Note: the PDK is modified. The flow below ran on IHP SG13G2 with a modified .lib file, in which the cells' delays, pin capacitances and power were randomly rescaled. The results are therefore not those of the original IHP SG13G2. The other PDK files (.lef, .gds, wire RC) are unchanged.

## src/rtl/sweep_ctrl.sv

```systemverilog
// sweep_ctrl: sequences counter preload/enable/updn/incr to run increment sweeps.
// Ports:
//   clk, reset (async, active low)
//   start, abort: sweep control; abort dominates once running
//   cfg_start_incr/cfg_stop_incr/cfg_step/cfg_dwell/cfg_preload/cfg_updn/cfg_tri: latched at start
//   cnt_preload/cnt_pl_data/cnt_enable/cnt_updn/cnt_incr: drive the counter
//   busy, done (single-shot completion pulse), step_strobe (cnt_incr changed)
//   hold: only present when SWEEP_HOLD_EN is defined; pauses the dwell
module sweep_ctrl #(
  parameter int INCR_W  = 4,
  parameter int PL_W    = 4,
  parameter int DWELL_W = 16
) (
`ifdef SWEEP_HOLD_EN
  input  logic               hold,
`endif
  input  logic               clk,
  input  logic               reset,
  input  logic               start,
  input  logic               abort,
  input  logic [INCR_W-1:0]  cfg_start_incr,
  input  logic [INCR_W-1:0]  cfg_stop_incr,
  input  logic [INCR_W-1:0]  cfg_step,
  input  logic [DWELL_W-1:0] cfg_dwell,
  input  logic [PL_W-1:0]    cfg_preload,
  input  logic               cfg_updn,
  input  logic               cfg_tri,
  output logic               cnt_preload,
  output logic [PL_W-1:0]    cnt_pl_data,
  output logic               cnt_enable,
  output logic               cnt_updn,
  output logic [INCR_W-1:0]  cnt_incr,
  output logic               busy,
  output logic               done,
  output logic               step_strobe
);
  typedef enum logic [1:0] {IDLE, LOAD, DWELL, DONE} state_t;
  state_t             state;
  logic [INCR_W-1:0]  r_start, r_stop, r_step, tgt;
  logic [DWELL_W-1:0] r_dm1, dcnt;
  logic               r_tri, dir, hold_i;
  logic [INCR_W-1:0]  swap_tgt;
`ifdef SWEEP_HOLD_EN
  assign hold_i = hold;
`else
  assign hold_i = 1'b0;
`endif
  assign swap_tgt = (tgt == r_stop) ? r_start : r_stop;
  // One step from c toward t, landing exactly on t when the remaining gap is within s.
  function automatic logic [INCR_W-1:0] nxt(input logic [INCR_W-1:0] c, t, s, input logic up);
    logic [INCR_W-1:0] gap;
    gap = up ? t - c : c - t;
    return (gap <= s) ? t : (up ? c + s : c - s);
  endfunction
  always_ff @(posedge clk or negedge reset) begin
    if (!reset) begin
      state       <= IDLE;
      cnt_preload <= 1'b0;
      cnt_pl_data <= '0;
      cnt_enable  <= 1'b0;
      cnt_updn    <= 1'b1;
      cnt_incr    <= '0;
      busy        <= 1'b0;
      done        <= 1'b0;
      step_strobe <= 1'b0;
      r_start     <= '0;
      r_stop      <= '0;
      r_step      <= '0;
      tgt         <= '0;
      r_dm1       <= '0;
      dcnt        <= '0;
      r_tri       <= 1'b0;
      dir         <= 1'b1;
    end else if (abort && state != IDLE) begin
      state       <= IDLE;
      cnt_preload <= 1'b0;
      cnt_enable  <= 1'b0;
      busy        <= 1'b0;
      done        <= 1'b0;
      step_strobe <= 1'b0;
    end else begin
      case (state)
        IDLE: begin
          done        <= 1'b0;
          step_strobe <= 1'b0;
          if (start && !abort) begin
            state       <= LOAD;
            r_start     <= cfg_start_incr;
            r_stop      <= cfg_stop_incr;
            tgt         <= cfg_stop_incr;
            dir         <= cfg_start_incr <= cfg_stop_incr;
            r_step      <= (cfg_step == '0) ? INCR_W'(1) : cfg_step;
            r_dm1       <= (cfg_dwell == '0) ? '0 : cfg_dwell - DWELL_W'(1);
            r_tri       <= cfg_tri;
            cnt_preload <= 1'b1;
            cnt_pl_data <= cfg_preload;
            cnt_incr    <= cfg_start_incr;
            cnt_updn    <= cfg_updn;
            cnt_enable  <= 1'b0;
            busy        <= 1'b1;
          end
        end
        LOAD: begin
          state       <= DWELL;
          cnt_preload <= 1'b0;
          cnt_enable  <= 1'b1;
          dcnt        <= r_dm1;
        end
        DWELL: begin
          step_strobe <= 1'b0;
          if (hold_i) begin
            cnt_enable <= 1'b0;
          end else begin
            cnt_enable <= 1'b1;
            if (dcnt != '0) begin
              dcnt <= dcnt - DWELL_W'(1);
            end else if (cnt_incr != tgt) begin
              cnt_incr    <= nxt(cnt_incr, tgt, r_step, dir);
              dcnt        <= r_dm1;
              step_strobe <= 1'b1;
            end else if (!r_tri) begin
              state      <= DONE;
              done       <= 1'b1;
              busy       <= 1'b0;
              cnt_enable <= 1'b0;
            end else begin
              // Triangle turnaround: retarget the other end and step right away.
              dcnt <= r_dm1;
              if (r_start != r_stop) begin
                tgt         <= swap_tgt;
                dir         <= ~dir;
                cnt_incr    <= nxt(cnt_incr, swap_tgt, r_step, ~dir);
                step_strobe <= 1'b1;
              end
            end
          end
        end
        DONE: begin
          state <= IDLE;
          done  <= 1'b0;
        end
        default: state <= IDLE;
      endcase
    end
  end
endmodule

```

## config.mk

```make
export PLATFORM = ihp-sg13g2
export DESIGN_NAME = sweep_ctrl
export DESIGN_NICKNAME = d
export VERILOG_FILES = /design/src/rtl/sweep_ctrl.sv
export SDC_FILE = /design/constraint.sdc
export NUM_CORES = 1
export LEC_CHECK = 0
export ABC_AREA = 1
export BUFFER_PORTS_ARGS = -buffer_cell sg13g2_buf_2
export CORE_MARGIN = 20
export CORE_UTILIZATION = 55
export CTS_BUF_LIST = sg13g2_buf_2 sg13g2_buf_4 sg13g2_buf_8
export DETAILED_ROUTE_END_ITERATION = 12
export GPL_ROUTABILITY_DRIVEN = 1
export HOLD_SLACK_MARGIN = 0.08
export LIB_FILES = /design/modified/sg13g2_stdcell_typ_1p20V_25C.lib
export PLACE_DENSITY_LB_ADDON = 0.2
export SYNTH_ARGS = -nofsm -noshare
export SYNTH_HDL_FRONTEND = slang
export SYNTH_SLANG_ARGS = --single-unit
```

## constraint.sdc

```tcl
create_clock -name clk -period 2.6 [get_ports clk]
set_input_delay 0.13 -clock clk [delete_from_list [all_inputs] [get_ports clk]]
set_output_delay 0.13 -clock clk [all_outputs]
set_load 0.03 [all_outputs]
```

## ihp-sg13g2_excerpts/config.mk

```make
# Excerpt of ihp-sg13g2/config.mk
# A value set with ?= is a default, which the design's own settings replace.
export DONT_USE_CELLS += \
sg13g2_lgcp_1 \
sg13g2_sighold \
sg13g2_slgcp_1 \
sg13g2_dfrbp_2
export MIN_ROUTING_LAYER    ?= Metal2
export MAX_ROUTING_LAYER    ?= Metal5
```

## ihp-sg13g2_excerpts/tech.lef

```lef
# Excerpt of ihp-sg13g2/lef/sg13g2_tech.lef
LAYER Metal2
  TYPE ROUTING ;
  DIRECTION VERTICAL ;
  PITCH 0.48 ;
  WIDTH 0.20 ;
END Metal2
LAYER Metal3
  TYPE ROUTING ;
  DIRECTION HORIZONTAL ;
  PITCH 0.42 ;
  WIDTH 0.20 ;
END Metal3
LAYER Metal4
  TYPE ROUTING ;
  DIRECTION VERTICAL ;
  PITCH 0.48 ;
  WIDTH 0.20 ;
END Metal4
LAYER Metal5
  TYPE ROUTING ;
  DIRECTION HORIZONTAL ;
  PITCH 0.42 ;
  WIDTH 0.20 ;
END Metal5
# Excerpt of ihp-sg13g2/lef/sg13g2_stdcell.lef
SITE CoreSite
  CLASS CORE ;
  SIZE 0.48 BY 3.78 ;
END CoreSite
```

## ihp-sg13g2_excerpts/setRC.tcl

```tcl
# Excerpt of ihp-sg13g2/setRC.tcl
# kohm/um and pF/um, for estimates until the routed wires are extracted.
set_layer_rc -layer Metal2 -resistance 2.53519E-03 -capacitance 1.69121E-04
set_layer_rc -layer Metal3 -resistance 1.54329E-03 -capacitance 1.82832E-04
set_layer_rc -layer Metal4 -resistance 6.31424E-04 -capacitance 1.66454E-04
set_layer_rc -layer Metal5 -resistance 6.84051E-04 -capacitance 8.57431E-05
set_wire_rc -signal -resistance 2.07259E-03 -capacitance 1.73072E-04
set_wire_rc -clock -resistance 2.48603E-03 -capacitance 1.44812E-04
```

## ihp-sg13g2_excerpts/modified/cells.lib

```liberty
/* Modified .lib (not the original IHP SG13G2 values) */
/* Excerpt of the modified library that the flow read. It holds, for a selection of cell families,
   the type with the most total area after synthesis of the first run. Some cells of the worst setup
   path after layout of the first run are included. Some of that path's arcs have their delay table,
   with only the index points near the path's slews and loads. The other tables are samples, cut to
   their first index points. Everything else is left out. */
/* /design/modified/sg13g2_stdcell_typ_1p20V_25C.lib (modified) */
library (sg13g2_stdcell_typ_1p20V_25C) {
  delay_model : table_lookup;
  capacitive_load_unit (1,pf);
  leakage_power_unit : "1pW";
  time_unit : "1ns";
  voltage_unit : "1V";
  input_threshold_pct_fall : 50;
  input_threshold_pct_rise : 50;
  nom_voltage : 1.2;
  output_threshold_pct_fall : 50;
  output_threshold_pct_rise : 50;
  slew_lower_threshold_pct_fall : 20;
  slew_lower_threshold_pct_rise : 20;
  slew_upper_threshold_pct_fall : 80;
  slew_upper_threshold_pct_rise : 80;
  power_lut_template (POWER_7x7ds1) {
    variable_1 : input_transition_time;
    variable_2 : total_output_net_capacitance;
  }
  lu_table_template (TIMING_DELAY_7x7ds1) {
    variable_1 : input_net_transition;
    variable_2 : total_output_net_capacitance;
  }
  power_lut_template (passive_POWER_7x1ds1) {
    variable_1 : input_transition_time;
  }
  cell (sg13g2_a21oi_1) {
    area : 9.072;
    cell_leakage_power : 152.254;
    pin (Y) {
      direction : "output";
      function : "!((A1*A2)+B1)";
      timing () {
        related_pin : "A1";
        timing_sense : negative_unate;
        timing_type : combinational;
        cell_rise (TIMING_DELAY_7x7ds1) {
          index_1 ("0.0186, 0.0966");
          index_2 ("0.001, 0.0234, 0.039");
          values ( \
            "0.0558231, 0.212657, 0.319796", \
            "0.0864509, 0.251283, 0.358927" \
          );
        }
      }
      internal_power () {
        related_pin : "B1";
        rise_power (POWER_7x7ds1) {
          index_1 ("0.0186, 0.0966, 0.174");
          index_2 ("0.001, 0.0234, 0.039");
          values ( \
            "0.00154335, 0.00185128, 0.00182287", \
            "0.00150244, 0.00168001, 0.00171306", \
            "0.00160842, 0.00162732, 0.00166827" \
          );
        }
      }
    }
    pin (A1) {
      direction : "input";
      capacitance : 0.00340573;
    }
    pin (A2) {
      direction : "input";
      capacitance : 0.00344592;
    }
    pin (B1) {
      direction : "input";
      capacitance : 0.00325247;
    }
  }
  cell (sg13g2_buf_1) {
    area : 7.2576;
    cell_leakage_power : 111.42;
    pin (X) {
      direction : "output";
      function : "A";
      timing () {
        related_pin : "A";
        timing_sense : positive_unate;
        timing_type : combinational;
        cell_fall (TIMING_DELAY_7x7ds1) {
          index_1 ("0.0186, 0.0966, 0.174");
          index_2 ("0.001, 0.0234");
          values ( \
            "0.063238, 0.129469", \
            "0.102578, 0.170563", \
            "0.126505, 0.196157" \
          );
        }
      }
    }
    pin (A) {
      direction : "input";
      capacitance : 0.00178808;
    }
  }
  cell (sg13g2_dfrbpq_1) {
    area : 48.9888;
    cell_leakage_power : 505.411;
    pin (Q) {
      direction : "output";
      function : "IQ";
    }
    pin (CLK) {
      direction : "input";
      capacitance : 0.00235423;
      internal_power () {
        rise_power (passive_POWER_7x1ds1) {
          index_1 ("0.0186, 0.0966, 0.174");
          values ( \
            "0.0124829, 0.0120464, 0.0120762" \
          );
        }
      }
    }
    pin (D) {
      direction : "input";
      capacitance : 0.00120668;
    }
    pin (RESET_B) {
      direction : "input";
      capacitance : 0.00432366;
    }
    ff (IQ,IQN) {
      clear : "RESET_B'";
      clocked_on : "CLK";
      next_state : "D";
    }
  }
  cell (sg13g2_dfrbpq_2) {
    area : 50.8032;
    pin (Q) {
      direction : "output";
      function : "IQ";
      timing () {
        related_pin : "CLK";
        timing_sense : non_unate;
        timing_type : rising_edge;
        cell_fall (TIMING_DELAY_7x7ds1) {
          index_1 ("0.0186, 0.0966, 0.174");
          index_2 ("0.001, 0.0468, 0.078");
          values ( \
            "0.251862, 0.346045, 0.398984", \
            "0.308603, 0.402678, 0.455674", \
            "0.346829, 0.440896, 0.493898" \
          );
        }
      }
    }
    pin (CLK) {
      direction : "input";
      capacitance : 0.0023622;
    }
    pin (D) {
      direction : "input";
      capacitance : 0.00120979;
    }
    pin (RESET_B) {
      direction : "input";
      capacitance : 0.00436111;
    }
    ff (IQ,IQN) {
      clear : "RESET_B'";
      clocked_on : "CLK";
      next_state : "D";
    }
  }
  cell (sg13g2_inv_1) {
    area : 5.4432;
    cell_leakage_power : 76.8639;
    pin (Y) {
      direction : "output";
      function : "!(A)";
    }
    pin (A) {
      direction : "input";
      capacitance : 0.0025807;
    }
  }
  cell (sg13g2_inv_2) {
    area : 7.2576;
    pin (Y) {
      direction : "output";
      function : "!(A)";
      timing () {
        related_pin : "A";
        timing_sense : negative_unate;
        timing_type : combinational;
        cell_fall (TIMING_DELAY_7x7ds1) {
          index_1 ("0.0966, 0.174");
          index_2 ("0.001, 0.0468");
          values ( \
            "0.0325072, 0.111387", \
            "0.0408141, 0.14363" \
          );
        }
      }
    }
    pin (A) {
      direction : "input";
      capacitance : 0.00510739;
    }
  }
  cell (sg13g2_mux2_1) {
    area : 18.144;
    cell_leakage_power : 401.533;
    pin (X) {
      direction : "output";
      function : "(!S*A0)+(S*A1)";
      timing () {
        related_pin : "A0";
        timing_sense : positive_unate;
        timing_type : combinational;
        cell_rise (TIMING_DELAY_7x7ds1) {
          index_1 ("0.0186, 0.0966");
          index_2 ("0.001, 0.0234");
          values ( \
            "0.0699862, 0.132546", \
            "0.101446, 0.1643" \
          );
        }
      }
    }
    pin (A0) {
      direction : "input";
      capacitance : 0.00225225;
    }
    pin (A1) {
      direction : "input";
      capacitance : 0.00233653;
    }
    pin (S) {
      direction : "input";
      capacitance : 0.00409075;
    }
  }
  cell (sg13g2_nand2_1) {
    area : 7.2576;
    cell_leakage_power : 75.5584;
    pin (Y) {
      direction : "output";
      function : "!(A*B)";
    }
    pin (A) {
      direction : "input";
      capacitance : 0.00219331;
    }
    pin (B) {
      direction : "input";
      capacitance : 0.00226337;
    }
  }
  cell (sg13g2_nand2b_2) {
    area : 14.5152;
    pin (Y) {
      direction : "output";
      function : "!(!A_N*B)";
      timing () {
        related_pin : "B";
        timing_sense : negative_unate;
        timing_type : combinational;
        cell_fall (TIMING_DELAY_7x7ds1) {
          index_1 ("0.0186, 0.0966, 0.174");
          index_2 ("0.001, 0.0468");
          values ( \
            "0.0456442, 0.214299", \
            "0.0805903, 0.282824", \
            "0.100004, 0.342383" \
          );
        }
      }
    }
    pin (A_N) {
      direction : "input";
      capacitance : 0.00167176;
    }
    pin (B) {
      direction : "input";
      capacitance : 0.0042679;
    }
  }
  cell (sg13g2_nor2_1) {
    area : 7.2576;
    cell_leakage_power : 120.239;
    pin (Y) {
      direction : "output";
      function : "!(A+B)";
    }
    pin (A) {
      direction : "input";
      capacitance : 0.00218929;
    }
    pin (B) {
      direction : "input";
      capacitance : 0.00210172;
    }
  }
  cell (sg13g2_nor2_2) {
    area : 10.8864;
    pin (Y) {
      direction : "output";
      function : "!(A+B)";
      timing () {
        related_pin : "A";
        timing_sense : negative_unate;
        timing_type : combinational;
        cell_rise (TIMING_DELAY_7x7ds1) {
          index_1 ("0.0186, 0.0966");
          index_2 ("0.001, 0.0234");
          values ( \
            "0.0579101, 0.156118", \
            "0.0922103, 0.20124" \
          );
        }
      }
    }
    pin (A) {
      direction : "input";
      capacitance : 0.00417839;
    }
    pin (B) {
      direction : "input";
      capacitance : 0.00403511;
    }
  }
  cell (sg13g2_o21ai_1) {
    area : 9.072;
    cell_leakage_power : 214.022;
    pin (Y) {
      direction : "output";
      function : "!((A1+A2)*B1)";
      timing () {
        related_pin : "A2";
        timing_sense : negative_unate;
        timing_type : combinational;
        cell_rise (TIMING_DELAY_7x7ds1) {
          index_1 ("0.0186, 0.0966, 0.174");
          index_2 ("0.001, 0.0234");
          values ( \
            "0.0666715, 0.246655", \
            "0.100203, 0.287271", \
            "0.123738, 0.326946" \
          );
        }
      }
      internal_power () {
        related_pin : "B1";
        rise_power (POWER_7x7ds1) {
          index_1 ("0.0186, 0.0966");
          index_2 ("0.001, 0.0234, 0.039");
          values ( \
            "0.00119104, 0.00155222, 0.00154686", \
            "0.00108318, 0.00138622, 0.00141363" \
          );
        }
      }
    }
    pin (A1) {
      direction : "input";
      capacitance : 0.00256238;
    }
    pin (A2) {
      direction : "input";
      capacitance : 0.00253886;
    }
    pin (B1) {
      direction : "input";
      capacitance : 0.00243932;
    }
  }
  cell (sg13g2_or2_1) {
    area : 9.072;
    cell_leakage_power : 174.64;
    pin (X) {
      direction : "output";
      function : "(A+B)";
      timing () {
        related_pin : "B";
        timing_sense : positive_unate;
        timing_type : combinational;
        cell_fall (TIMING_DELAY_7x7ds1) {
          index_1 ("0.0966, 0.174, 0.3294");
          index_2 ("0.001, 0.0234");
          values ( \
            "0.188763, 0.293794", \
            "0.225032, 0.332486", \
            "0.277939, 0.390224" \
          );
        }
      }
    }
    pin (A) {
      direction : "input";
      capacitance : 0.00222187;
    }
    pin (B) {
      direction : "input";
      capacitance : 0.00206741;
    }
  }
  cell (sg13g2_xnor2_1) {
    area : 14.5152;
    cell_leakage_power : 315.523;
    pin (Y) {
      direction : "output";
      function : "!(A^B)";
      timing () {
        related_pin : "A";
        timing_sense : non_unate;
        timing_type : combinational;
        cell_rise (TIMING_DELAY_7x7ds1) {
          index_1 ("0.0186, 0.0966");
          index_2 ("0.001, 0.0234, 0.039");
          values ( \
            "0.0854019, 0.292672, 0.433865", \
            "0.128642, 0.343175, 0.48494" \
          );
        }
      }
    }
    pin (A) {
      direction : "input";
      capacitance : 0.00607153;
    }
    pin (B) {
      direction : "input";
      capacitance : 0.00549537;
    }
  }
}
```

Results with the modified .lib:
Cells and area after synthesis of the first run, for the excerpt's cell types
- instances and area (library cell ; count ; area (sq um)):
    dfrbpq_1 ; 66 ; 3233.3
    o21ai_1 ; 97 ; 880.0
    a21oi_1 ; 63 ; 571.5
    nor2_1 ; 78 ; 566.1
    nand2_1 ; 74 ; 537.1
    xnor2_1 ; 27 ; 391.9
    inv_1 ; 69 ; 375.6
    nor2_2 ; 20 ; 217.7
    buf_1 ; 20 ; 145.2
    mux2_1 ; 4 ; 72.6
    nand2b_2 ; 5 ; 72.6
    or2_1 ; 2 ; 18.1
    inv_2 ; 1 ; 7.3
    other types (14) ; 77 ; 854.2
    total ; 603 ; 7943.1

Slew, load and delay along the final worst setup path of the first run
Loads are pin plus wire capacitance. Wire resistance can move a delay away from a plain table lookup.
- kind: register to register
- launch clock arrival: 0.3823 ns
- arc by arc (library cell ; timing arc ; edges ; input wire delay (ns) ; slew at the input (ns) ; fanout ; load (pF) ; arc delay (ns) ; arrival at the output (ns)):
    dfrbpq_2 ; CLK->Q ; rise->fall ; 0.0000 ; 0.0392 ; 2 ; 0.0136 ; 0.2927 ; 0.6750
    nor2_2 ; A->Y ; fall->rise ; 0.0002 ; 0.0514 ; 2 ; 0.0141 ; 0.1322 ; 0.8075
    nand2_2 ; B->Y ; rise->fall ; 0.0003 ; 0.1137 ; 2 ; 0.0122 ; 0.1473 ; 0.9551
    nor2_2 ; A->Y ; fall->rise ; 0.0002 ; 0.0919 ; 2 ; 0.0127 ; 0.1466 ; 1.1019
    inv_2 ; A->Y ; rise->fall ; 0.0001 ; 0.1118 ; 2 ; 0.0113 ; 0.0528 ; 1.1548
    nor2_2 ; B->Y ; fall->rise ; 0.0002 ; 0.0358 ; 2 ; 0.0111 ; 0.0994 ; 1.2544
    nand2b_2 ; B->Y ; rise->fall ; 0.0001 ; 0.0986 ; 2 ; 0.0060 ; 0.1031 ; 1.3576
    buf_1 ; A->X ; fall->fall ; 0.0000 ; 0.0732 ; 1 ; 0.0077 ; 0.1108 ; 1.4684
    nor2_2 ; B->Y ; fall->rise ; 0.0001 ; 0.0409 ; 2 ; 0.0073 ; 0.0840 ; 1.5525
    nand2b_2 ; B->Y ; rise->fall ; 0.0000 ; 0.0819 ; 2 ; 0.0109 ; 0.1164 ; 1.6689
    nor2_2 ; B->Y ; fall->rise ; 0.0001 ; 0.0888 ; 2 ; 0.0099 ; 0.1198 ; 1.7888
    nand2_2 ; A->Y ; rise->fall ; 0.0001 ; 0.0989 ; 2 ; 0.0091 ; 0.1171 ; 1.9060
    nor2_2 ; B->Y ; fall->rise ; 0.0001 ; 0.0850 ; 2 ; 0.0078 ; 0.1067 ; 2.0128
    nand2b_2 ; B->Y ; rise->fall ; 0.0001 ; 0.0870 ; 2 ; 0.0073 ; 0.1036 ; 2.1165
    nor2_2 ; B->Y ; fall->rise ; 0.0001 ; 0.0753 ; 2 ; 0.0081 ; 0.1041 ; 2.2206
    nand2b_2 ; B->Y ; rise->fall ; 0.0001 ; 0.0864 ; 2 ; 0.0132 ; 0.1285 ; 2.3492
    nor2_2 ; B->Y ; fall->rise ; 0.0002 ; 0.0999 ; 2 ; 0.0069 ; 0.1082 ; 2.4576
    nand2_2 ; A->Y ; rise->fall ; 0.0000 ; 0.0862 ; 3 ; 0.0125 ; 0.1253 ; 2.5830
    buf_1 ; A->X ; fall->fall ; 0.0002 ; 0.0959 ; 1 ; 0.0065 ; 0.1189 ; 2.7020
    nand2_2 ; A->Y ; fall->rise ; 0.0001 ; 0.0378 ; 2 ; 0.0070 ; 0.0573 ; 2.7594
    o21ai_1 ; B1->Y ; rise->fall ; 0.0001 ; 0.0847 ; 2 ; 0.0097 ; 0.1038 ; 2.8633
    or2_1 ; B->X ; fall->fall ; 0.0001 ; 0.1422 ; 3 ; 0.0210 ; 0.3049 ; 3.1683
    buf_8 ; A->X ; fall->fall ; 0.0005 ; 0.1334 ; 6 ; 0.0311 ; 0.1474 ; 3.3162
    o21ai_1 ; A2->Y ; fall->rise ; 0.0003 ; 0.0368 ; 1 ; 0.0059 ; 0.1139 ; 3.4305
- arrival time: 3.4305 ns
- required time: 2.7764 ns
- path slack: -0.6542 ns

Results with the modified .lib:
==> summary.md, run 1 <==
| Metric | Value |
|---|---|
| Outcome | complete, but fails checks |
| Failing checks | max-fanout violations, negative setup slack |
| Final Util | about 78% |
| Fin Hold WS | about 0.1 ns |
| Gpl congestion | approximately 0.54 |
| RSZ-0062 raised after global routing | true |
| Worst Hold Class | input port to register |
| Die extent in x | 160 microns |
| Metal4 Wirelength | about 1.5 mm |
| Layout cell share with drive strength beyond 1 | 20.0% |
| H-Tree Level Count | 4 |
| Number of diodes | 0 |
| Max Freq | a little over 0.3 GHz |
| Main combinational cell family by area after synthesis | simple AND/OR/NAND/NOR gates |
| Worst slack, placed | -0.365 ns |
| XOR/XNOR share of the synthesized area | under 10% |
| Vias | a little under 5000 |
| Vias in the first global route | roughly 4800 |
| Compound-Gate Fraction of Synth Area | between 10% and 20% |
| Core Area | roughly 14000 sq um |
| Worst setup path end | tgt[2]$_DFFE_PN0P_ |
| Final nets | slightly below 900 |
| Post-synthesis simple-gate area fraction | about 24% |
| First-pass GRT wire length | slightly below 30 mm |
| Placement Rows | 31 |
| Least-Margin Pin Slew | around 0.51 ns |
| Die height | between 150 and 200 microns |
| Yosys warns | 1 |
| Wire per inst | between 20 and 25 microns |
| I/O pins | 52 |
| Distinct cell type count after synthesis | 27 |
| DP Wirelength | between 10 and 15 mm |
| R2r startpoint | dcnt[1]$_DFFE_PN0P_ |
| Routed vias/inst | approximately 5.7 |
| Starting Density | 56.5% |
| WHS Path Cells | 4 |
| Routed Metal3 length | roughly 7.5 mm |
| CTS buffer count | 17 |
| Largest net degree at the start of global routing | 17 |
| TritonCTS clock tree | built |
| Worst Path Max Fanout | 6 |
| DR DRC count | 0 |
| Top Metal Used | Metal4 |
| Max-slew violations | 0 |
| Worst EP arrival | 3.43 ns |
| Tmin final | between 3 and 4 ns |
| Sequential fraction of the synthesis area | 40.7% |
| Sw Ratio | about 37% |
| WP data required | between 2 and 3 ns |
| Max-fanout violation count | 1 |
| Nature of the critical path startpoint | register |
| Area Overhead vs Synth | 37.5% |
| Clock Latency Late Sink | 0.38 ns |
| Final ANT Viol Nets | 0 |
| Max-Cap Viols | 0 |
| DR iter-0 viols | 282 |
| Synth Area per Inst | 13.2 sq um |
| Leakage power | 0.360 uW |
| Well Taps | 0 |
| Clock skew | between 0.009 and 0.01 ns |
| VDD IR-drop max | roughly 6100 uV |
| Clk pin slew, worst setup/hold paths | 0.04 ns |
| Final period util | 125% |
| Cell area power density | 549 nW/um^2 |
| Final Hold Fails | 0 |
| Comb pwr share | 46.6% |
| Crit path launch | dcnt[1]$_DFFE_PN0P_ |
| Tot GR Track Use | under 10% |
| WS Path Type | register to register |
| Die area | 25700 sq um |
| Clk buf depth | 2 |
| Design area | ~11000 sq um |
| Max transition margin | between 70 and 80% |
| R2r worst-path depth | 23 |
| Antenna violations before repair | 0 |
| FF+latch count, synth | 66 |
| Design internal power | between 3000 and 4000 uW |
| Mapped Cells | 603 |
| Syn nets | roughly 640 |
| Psw | between 2000 and 2500 uW |
| Routed Wire Length | roughly 19 mm |
| Synthesized area | 7940 sq um |
| Flop2flop setup slack | -0.65 ns |
| Post-Place Cell Area | around 9100 sq um |
| Multiplexer share of the synthesized area | less than 1% |
| Final setup violation count | 30 |
| Metal2 WL | 10.2 mm |
| Fin worst setup slack | -0.654 ns |
| Clock root buffer | buf_4 |
| Remaining global-route overflow | 0 |
| IO Port Bufs | around 50 |
| Seq pwr share | around two fifths |
| Worst r2r dst | tgt[2]$_DFFE_PN0P_ |
| Critical Path Sink Type | register |
| Clk pwr share | 11.5% |
| 1st-pass router iterations | 4 |
| Num Clock Sinks | between 60 and 70 |
==> power by group through the flow <==
stage                     sequential [uW]  combinational (uW)  clock, uW
final                                2510                2790        692
after global routing                 2550                3120        741
after CTS                            2490                2560        696
after detailed placement             2500                2370          0
after global placement               2490                2260          0
after floorplan                      2510                1540          0
==> synth_stat cells <==
cell type  number  area share, %
dfrbpq_1       66             41
a22oi_1         9            1.2
a21o_2          1           0.18
buf_8           2           0.59
nand2_1        74            6.8
nor2_2         20            2.7
nor3_1          9            1.0
xnor2_1        27            4.9
inv_2           1          0.091
buf_2           4           0.46
nand2b_1       14            1.6
buf_1          20            1.8
o21ai_1        97             11
or2_1           2           0.23
xor2_1          8            1.5
nand2_2         6           0.82
inv_1          69            4.7
nor2b_2         6           0.96
a21oi_1        63            7.2
nand2b_2        5           0.91
a21o_1          1           0.16
nand3_1         5           0.57
buf_4           2           0.37
mux2_1          4           0.91
nor2b_1         8           0.91
nor2_1         78            7.1
nor3_2          2           0.41
==> timing repair <==
action                                 in CTS  in global routing
setup buffers                              46                 13
pin swaps                                   9                 22
setup endpoints to repair                  29                 44
hold buffers                               33                  0
endpoints found under the hold margin      40                  0
gates resized for setup                    41                 37
==> cell usage in the layout, fill, tap and decap left out <==
| cell type | Yosys | layout |
|---|---|---|
| a21o_1 | 1 | 1 |
| a21o_2 | 1 | 1 |
| a21oi_1 | 63 | 52 |
| a21oi_2 | 0 | 11 |
| a22oi_1 | 9 | 9 |
| buf_1 | 20 | 142 |
| buf_16 | 0 | 4 |
| buf_2 | 4 | 57 |
| buf_4 | 2 | 1 |
| buf_8 | 2 | 30 |
| dfrbpq_1 | 66 | 62 |
| dfrbpq_2 | 0 | 4 |
| dlygate4sd2_1 | 0 | 1 |
| dlygate4sd3_1 | 0 | 32 |
| inv_1 | 69 | 81 |
| inv_2 | 1 | 1 |
| inv_8 | 0 | 2 |
| mux2_1 | 4 | 4 |
| nand2_1 | 74 | 61 |
| nand2_2 | 6 | 19 |
| nand2b_1 | 14 | 14 |
| nand2b_2 | 5 | 5 |
| nand3_1 | 5 | 5 |
| nor2_1 | 78 | 72 |
| nor2_2 | 20 | 26 |
| nor2b_1 | 8 | 7 |
| nor2b_2 | 6 | 7 |
| nor3_1 | 9 | 8 |
| nor3_2 | 2 | 3 |
| o21ai_1 | 97 | 97 |
| or2_1 | 2 | 2 |
| xnor2_1 | 27 | 27 |
| xor2_1 | 8 | 8 |
==> sequential cells by signal, indices dropped and copies added, names as in the netlist, 2 cells and up <==
name / count
tgt: 4
cnt_incr: 4
cnt_pl_data: 4
r_stop: 4
r_step: 4
state: 2
r_start: 4
dcnt: 16
r_dm1: 16
==> worst max-delay path: stages (launching register included) <==
cell and delay, ns:
dfrbpq_2 0.29, nor2_2 0.13, nand2_2 0.15, nor2_2 0.15
inv_2 0.05, nor2_2 0.10, nand2b_2 0.10, buf_1 0.11
nor2_2 0.08, nand2b_2 0.12, nor2_2 0.12, nand2_2 0.12
nor2_2 0.11, nand2b_2 0.10, nor2_2 0.10, nand2b_2 0.13
nor2_2 0.11, nand2_2 0.13, buf_1 0.12, nand2_2 0.06
o21ai_1 0.10, or2_1 0.30, buf_8 0.15, o21ai_1 0.11
==> cells by family after synthesis <==
kind of cell	Yosys count
muxes	4
buffers and inverters	98
xor gates and xnor gates	35
DFF	66
and+or+nand+nor	229
AOI/OAI and AO/OA	171
==> worst min path at each step <==
stage	endpoint	startpoint
floorplan	cnt_updn$_DFFE_PN1P_	cfg_updn
global placement	cnt_updn$_DFFE_PN1P_	cfg_updn
detailed placement	cnt_updn$_DFFE_PN1P_	cfg_updn
CTS	cnt_preload$_DFFE_PN0P_	start
global route	cnt_preload$_DFFE_PN0P_	start
finish	cnt_preload$_DFFE_PN0P_	start
==> metrics by stage <==
| step | total power (uW) | cells | setup TNS, ns |
|---|---|---|---|
| 6_report | 5990 | 856 | -16.68 |
| 4_1_cts | 5750 | 861 | -6.21 |
| 5_1_grt | 6410 | 856 | -24.17 |
| 2_1_floorplan | 4050 | 603 | -4.08 |
| 3_3_place_gp | 4750 | 751 | -4.86 |
| 3_5_place_dp | 4870 | 751 | -8.66 |
==> per-layer routing <==
layer / global-route usage [%] / vias up
Metal1: - / 2494
Metal2: 25.9 / 2132
Metal5: 0 / -
Metal4: 0.212 / 0
Metal3: 14.1 / 240
==> cell type report <==
cell class,instances,area (sq um)
fillers,588,3140
flip-flops and latches,66,3240
clock buffers,17,392
multi-input cells,439,4210
clock inverters,14,76.2
repair buffers,250,2600
inverters,70,408
Power figures use the tool's default switching activity.
==> inputs of run 2 (changes only) <==
--- a/config.mk
+++ b/config.mk
@@ -16,4 +16,5 @@
 export LIB_FILES = /design/modified/sg13g2_stdcell_typ_1p20V_25C.lib
 export PLACE_DENSITY_LB_ADDON = 0.2
+export SLEW_MARGIN = 20
 export SYNTH_ARGS = -nofsm -noshare
 export SYNTH_HDL_FRONTEND = slang
==> constraint.sdc (replaced) <==
create_clock -name clk -period 2.6 [get_ports clk]
set_input_delay 0.39 -clock clk [delete_from_list [all_inputs] [get_ports clk]]
set_output_delay 0.39 -clock clk [all_outputs]
set_load 0.03 [all_outputs]
Results with the modified .lib:
==> run 2 against run 1 <==
Final cell count shrank 3.7%. Cell area shrank 6.4%. Largest power group unchanged. Clock skew shrank 0.0045 ns. Core utilization shrank 5.0 points. Clock power shrank 2%. Routed wire length shrank 14%. Via count shrank 4.5%. The run still ends with max-fanout violations, negative setup slack unresolved. Worst hold slack gained 0.087 ns.
==> summary.md, run 2 (same netlist as run 1, synthesis figures left out) <==
| Metric | Value |
|---|---|
| Cell area power density | ~560 nW/um^2 |
| Die extent in x | roughly 160 microns |
| Starting Density | around 56% |
| Final nets | 850 |
| Routed Wire Length | roughly 17 mm |
| Max Freq | between 0.3 and 0.4 GHz |
| Critical Path Sink Type | register |
| Gpl congestion | ~0.54 |
| Clock root buffer | buf_4 |
| Clk buf depth | 2 |
| Antenna violations before repair | 0 |
| Clk pin slew, worst setup/hold paths | approximately 0.04 ns |
| Final setup TNS | -10.07 ns |
| R2r startpoint | dcnt[1]$_DFFE_PN0P_ |
| RSZ-0062 raised after global routing | true |
| Outcome | complete, but fails checks |
| TritonCTS clock tree | built |
| Metal2 WL | 8.57 mm |
| IO Port Bufs | 51 |
| CTS buffer count | 17 |
| DR iter-0 viols | 229 |
| PnR Total Power | approximately 5700 uW |
| Worst EP arrival | 3.20 ns |
| Placed insts | between 700 and 800 |
| Least-Margin Pin Slew | slightly above 0.3 ns |
| Max-fanout violation count | 1 |
| Failing checks | max-fanout violations, negative setup slack |
| WS Path Type | register to register |
| Placement Rows | 31 |
| Crit path launch | dcnt[1]$_DFFE_PN0P_ |
| Final ANT Viol Nets | 0 |
| Die height | between 150 and 200 microns |
| Final Hold Fails | 0 |
| Register area | between 3000 and 4000 sq um |
| Routed Metal3 length | 6.96 mm |
| Routed vias/inst | 5.64 |
| Vias in the first global route | 4464 |
| Filler cell count | 670 |
| Num Clock Sinks | 66 |
| Max transition margin | approximately 90% |
| Top flop regs | dcnt (16), r_dm1 (16) |
| Multi-input gate area in the final layout | between 4000 and 5000 sq um |
| Die area | around 26000 sq um |
| Wire per inst | approximately 20 microns |
| Clock Latency Late Sink | approximately 0.38 ns |
| Tmin final | approximately 3 ns |
| Tot GR Track Use | 8.77% |
| VDD IR-drop max | around 8600 uV |
| Clock skew | 0.00462 ns |
| Remaining global-route overflow | 0 |
| H-Tree Level Count | 4 |
| Core Area | 14100 sq um |
| Max-slew violations | 0 |
| Nature of the critical path startpoint | register |
| Most common cell after layout, fill and taps aside | buf_1 |
| Worst slack, placed | -0.320 ns |
| Worst Hold Class | input port to register |
| DR DRC count | 0 |
| DP Wirelength | approximately 13 mm |
| Well Taps | 0 |
| First-pass GRT wire length | around 26 mm |
| Most frequent cells in the layout | buf_1 (145), o21ai_1 (97), inv_1 (80) |
| WP data required | roughly 2.8 ns |
| Vias | ~4600 |
| Final setup violation count | 29 |
| Metal4 Wirelength | 1.01 mm |
| Fin worst setup slack | -0.420 ns |
| Leakage power | just under 0.4 uW |
| Area Overhead vs Synth | 28.7% |
| Number of diodes | 0 |
| 1st-pass router iterations | 4 |
| Min-delay src | cfg_updn |
| I/O pins | 52 |
| Final period util | 116% |
| Largest net degree at the start of global routing | 17 |
| Max-Cap Viols | 0 |
| Layout cell share with drive strength beyond 1 | between 20% and 30% |
| Hold_buf cts | 0 |
| Finished Layout Cells | approximately 820 |
| Worst Path Max Fanout | 4 |
[run 2: cell count changes in the layout (fill, tap and decap cells not counted), moves of 3 or more]
cell           before  now
buf_1             142  145
dlygate4sd3_1      32    0
nor2_2             26   30
buf_8              30   25
buf_16              4    1
buf_2              57   61
nor2_1             72   68
[run 2: cell type report]
type	instances	area share, %
Inverter	70	3.83
Sequential cell	66	31.7
Timing Repair Buffer	218	18.5
Clock buffer	17	3.83
Multi-Input combinational cell	439	41.4
Clock inverter	14	0.745
[run 2: metal layers]
metal,vias to the layer above,track usage (%),share of wire (%)
Metal1,2431,-,-
Metal2,2032,22.7,52
Metal3,182,13.3,42
Metal4,0,0.194,6.1
Metal5,-,0,0
[run 2: per-stage QoR]
step / hold WS (ns) / cell area [sq um] / util, %
2_1_floorplan: 0.387 / 8050 / -
3_3_place_gp: 0.392 / 9160 / 65.1
3_5_place_dp: 0.393 / 9160 / 65.1
4_1_cts: 0.177 / 9950 / 70.8
5_1_grt: 0.167 / 10200 / 72.7
6_report: 0.189 / 10200 / 72.7
[run 2: final timing paths]
path / to / slack, ns / depth (start not counted)
max in group asynchronous: cnt_updn$_DFFE_PN1P_ / 1.54 / 4
setup reg to reg: cnt_incr[0]$_DFFE_PN0P_ / -0.42 / 23
min in group asynchronous: r_start[3]$_DFFE_PN0P_ / 0.33 / 1
hold / removal: cnt_updn$_DFFE_PN1P_ / 0.19 / 2
setup / recovery: cnt_incr[0]$_DFFE_PN0P_ / -0.42 / 23
hold reg to reg: cnt_enable$_DFFE_PN0P_ / 0.41 / 2
[run 2: power breakdown]
part           internal, uW  total [uW]  switching (uW)
logic                   957        2540            1590
clock network           412         681             269
registers              2290        2490             201
[run 2: repair_timing]
action | CTS | global route
pin swaps | 20 | 32
gates resized for setup | 20 | 34
setup buffers | 33 | 17
endpoints found under the setup margin | 29 | 45
[run 2: worst max-delay path, cell delays in order (launching register included)]
cell	delay, ns
dfrbpq_2	0.28
nor2_2	0.10
nand2_2	0.11
nor2_2	0.10
inv_2	0.04
nor2_2	0.09
nand2b_2	0.12
nor2_2	0.11
nand2b_2	0.11
nor2_2	0.12
nand2_2	0.12
nor2_2	0.12
nand2b_2	0.11
nor2_2	0.14
nand2b_2	0.14
nor2_2	0.12
nand2_2	0.13
nand2_2	0.08
o21ai_1	0.09
buf_1	0.12
nor2_2	0.14
buf_2	0.16
o21ai_1	0.06
o21ai_1	0.10
==> inputs of run 3 (changes only) <==
Settings changed: CORE_ASPECT_RATIO from default to 1.1.
Results with the modified .lib:
==> run 3 against run 2 <==
The run still ends with max-fanout violations, negative setup slack unresolved. Critical path depth stayed put. Global-route usage increased by 4.2 points. Non-clock buffer count up 138. Sequential share of layout area is 3.6 points lower. Highest routed layer is now Metal5. Final cell count is 17% higher. Routed wire length increased by 75%. Cell area is 13% higher. Setup slack lost 0.67 ns. Flip-flop and latch count unchanged. Critical path type unchanged.
==> summary.md, run 3 (same netlist as run 1, synthesis figures left out) <==
| Metric | Value |
|---|---|
| Outcome | complete, but fails checks |
| Failing checks | max-fanout violations, negative setup slack |
| Nature of the critical path startpoint | register |
| Routed Wire Length | 28.9 mm |
| Wire per inst | 30.0 microns |
| Post-Place Cell Area | between 9000 and 10000 sq um |
| Routed Metal3 length | 10.5 mm |
| Critical Path Sink Type | register |
| TritonCTS clock tree | built |
| Metal4 Wirelength | approximately 6.3 mm |
| IO Port Bufs | 51 |
| CP dominant cell by count | nor2_2 |
| Worst Path Max Fanout | 5 |
| Fin worst setup slack | -1.09 ns |
| Cell area power density | between 500 and 600 nW/um^2 |
| Number of diodes | 0 |
| Metal2 WL | 11.8 mm |
| VDD IR-drop max | approximately 10000 uV |
| Max-Cap Viols | 0 |
| Least-Margin Pin Slew | 0.446 ns |
| DP Wirelength | ~14 mm |
| Vias | between 6000 and 7000 |
| Crit path launch | dcnt[1]$_DFFE_PN0P_ |
| Clock skew | 0.0167 ns |
| RSZ-0062 raised after global routing | true |
| Routed vias/inst | 6.67 |
| Final setup violation count | 38 |
| I/O pins | 52 |
| Worst slack, placed | -0.398 ns |
| Max Freq | roughly 0.27 GHz |
| Most common cell after layout, fill and taps aside | buf_1 |
| CP peak stage delay | 0.30 ns |
| DR DRC count | 0 |
| Largest net degree at the start of global routing | 17 |
| Cell Chain, Critical Path | nor2_2 -> nand2_2 -> nor2_2 -> inv_2 -> nor2_2 -> nand2b_2 -> nor2_2 -> nand2b_2 -> nor2_2 -> nand2_2 -> nor2_2 -> nand2b_2 -> nor2_2 -> nand2b_2 -> nor2_2 -> nand2_2 -> o21ai_1 -> nand2_2 -> buf_2 -> inv_4 -> buf_8 -> nand2_2 -> o21ai_1 |
| R2r startpoint | dcnt[1]$_DFFE_PN0P_ |
| Final nets | approximately 990 |
| Worst Hold Class | input port to register |
| Antenna violations before repair | 0 |
| WP data required | 2.75 ns |
| Num Clock Sinks | 66 |
| Starting Density | a little under three fifths |
| WS Path Type | register to register |
| Path length in cells of the critical path | 23 |
| Top flop regs | dcnt (16), r_dm1 (16) |
| Worst r2r dst | dcnt[0]$_DFFE_PN0P_ |
| Design area | approximately 12000 sq um |
| Vias in the first global route | 5441 |
| Area Overhead vs Synth | 45.7% |
| Die extent in x | between 150 and 200 microns |
| Tmin final | 3.69 ns |
| Core Area | ~14000 sq um |
| Crit-path leading delay family | simple AND/OR/NAND/NOR gates |
| 1st-pass router iterations | 5 |
| Clk pin slew, worst setup/hold paths | about 0.04 ns |
| First-pass GRT wire length | 37.5 mm |
| Placed insts | 757 |
| Leakage power | 0.312 uW |
| Die height | between 150 and 200 microns |
| CTS buffer count | 17 |
| R2r worst-path depth | 23 |
| Clk buf depth | 2 |
| Clock Latency Late Sink | ~0.39 ns |
| Final ANT Viol Nets | 0 |
| H-Tree Level Count | 4 |
| Tot GR Track Use | between 10% and 20% |
| Worst setup path end | dcnt[0]$_DFFE_PN0P_ |
| Worst EP arrival | 3.83 ns |
| Most frequent cells in the layout | buf_1 (269), o21ai_1 (97), inv_1 (76) |
| Well Taps | 0 |
| Max-fanout violation count | 1 |
| WP buf/inv | 4 |
| Final period util | 142% |
| Layout cell share with drive strength beyond 1 | between 20% and 30% |
| Finished Layout Cells | between 900 and 1000 |
| Gpl congestion | about 0.51 |
| Max-slew violations | 0 |
| Final Hold Fails | 0 |
| Remaining global-route overflow | 0 |
| DR iter-0 viols | between 800 and 900 |
| Placement Rows | 32 |
| Die area | 25700 sq um |
| Max transition margin | about 80% |
| Clock root buffer | buf_4 |
| Slowest cell on the critical path | dfrbpq_2 |
| Flop2flop setup slack | -1.09 ns |
run 3: cell types whose count changed in the layout (fill, tap and decap cells not counted), moves of 5 or more:
cell and delta:
buf_2 +7, dfrbpq_2 +6, buf_1 +124, dfrbpq_1 -6
nor2_1 -12, a21oi_2 +10, nand2_2 +10, nand2_1 -10
nor2_2 +12, buf_8 +5, a21oi_1 -10
run 3: worst min path at each step:
stage	start	end	slack [ns]	depth (start not counted)
2_1_floorplan	dcnt[15]$_DFFE_PN0P_	dcnt[15]$_DFFE_PN0P_	0.39	2
3_3_place_gp	cnt_enable$_DFFE_PN0P_	cnt_enable$_DFFE_PN0P_	0.39	2
3_5_place_dp	cnt_enable$_DFFE_PN0P_	cnt_enable$_DFFE_PN0P_	0.40	2
4_1_cts	cfg_updn	cnt_updn$_DFFE_PN1P_	0.18	2
5_1_grt	cfg_updn	cnt_updn$_DFFE_PN1P_	0.17	2
6_report	cfg_updn	cnt_updn$_DFFE_PN1P_	0.18	2
run 3: area by class of cell:
class,instances,area (sq um)
clock buffers,17,392
inverters,70,399
clock inverters,14,76.2
fillers,452,2250
repair buffers,356,3100
flip-flops and latches,66,3250
multi-input cells,439,4360
run 3: report_power, final:
part           internal [uW]  switching [uW]
Combinational           1290            2250
Sequential              2300             272
Clock                    413             326
run 3: routing by layer:
layer	GRT usage [%]	vias to the layer above	share of wire (%)
Metal1	-	2704	-
Metal2	32.4	2816	41
Metal3	17.3	831	36
Metal4	4.30	63	22
Metal5	0.0138	-	0.96
run 3: per-stage QoR:
step / hold WS [ns] / util [%] / power [uW] / setup TNS (ns)
after global routing: 0.169 / 83.7 / 7140 / -34.74
final: 0.185 / 83.7 / 6860 / -28.96
after detailed placement: 0.403 / 66.6 / 4880 / -12.24
after CTS: 0.178 / 78.8 / 5940 / -5.14
after floorplan: 0.387 / - / 4060 / -8.24
after global placement: 0.390 / 66.6 / 4750 / -4.27
run 3: timing repair:
action                                  in CTS  in global routing
setup buffers                              144                 61
resized for setup                           49                 70
hold buffers                                 0                  0
pin swaps                                   30                 57
endpoints found under the setup margin      29                 46
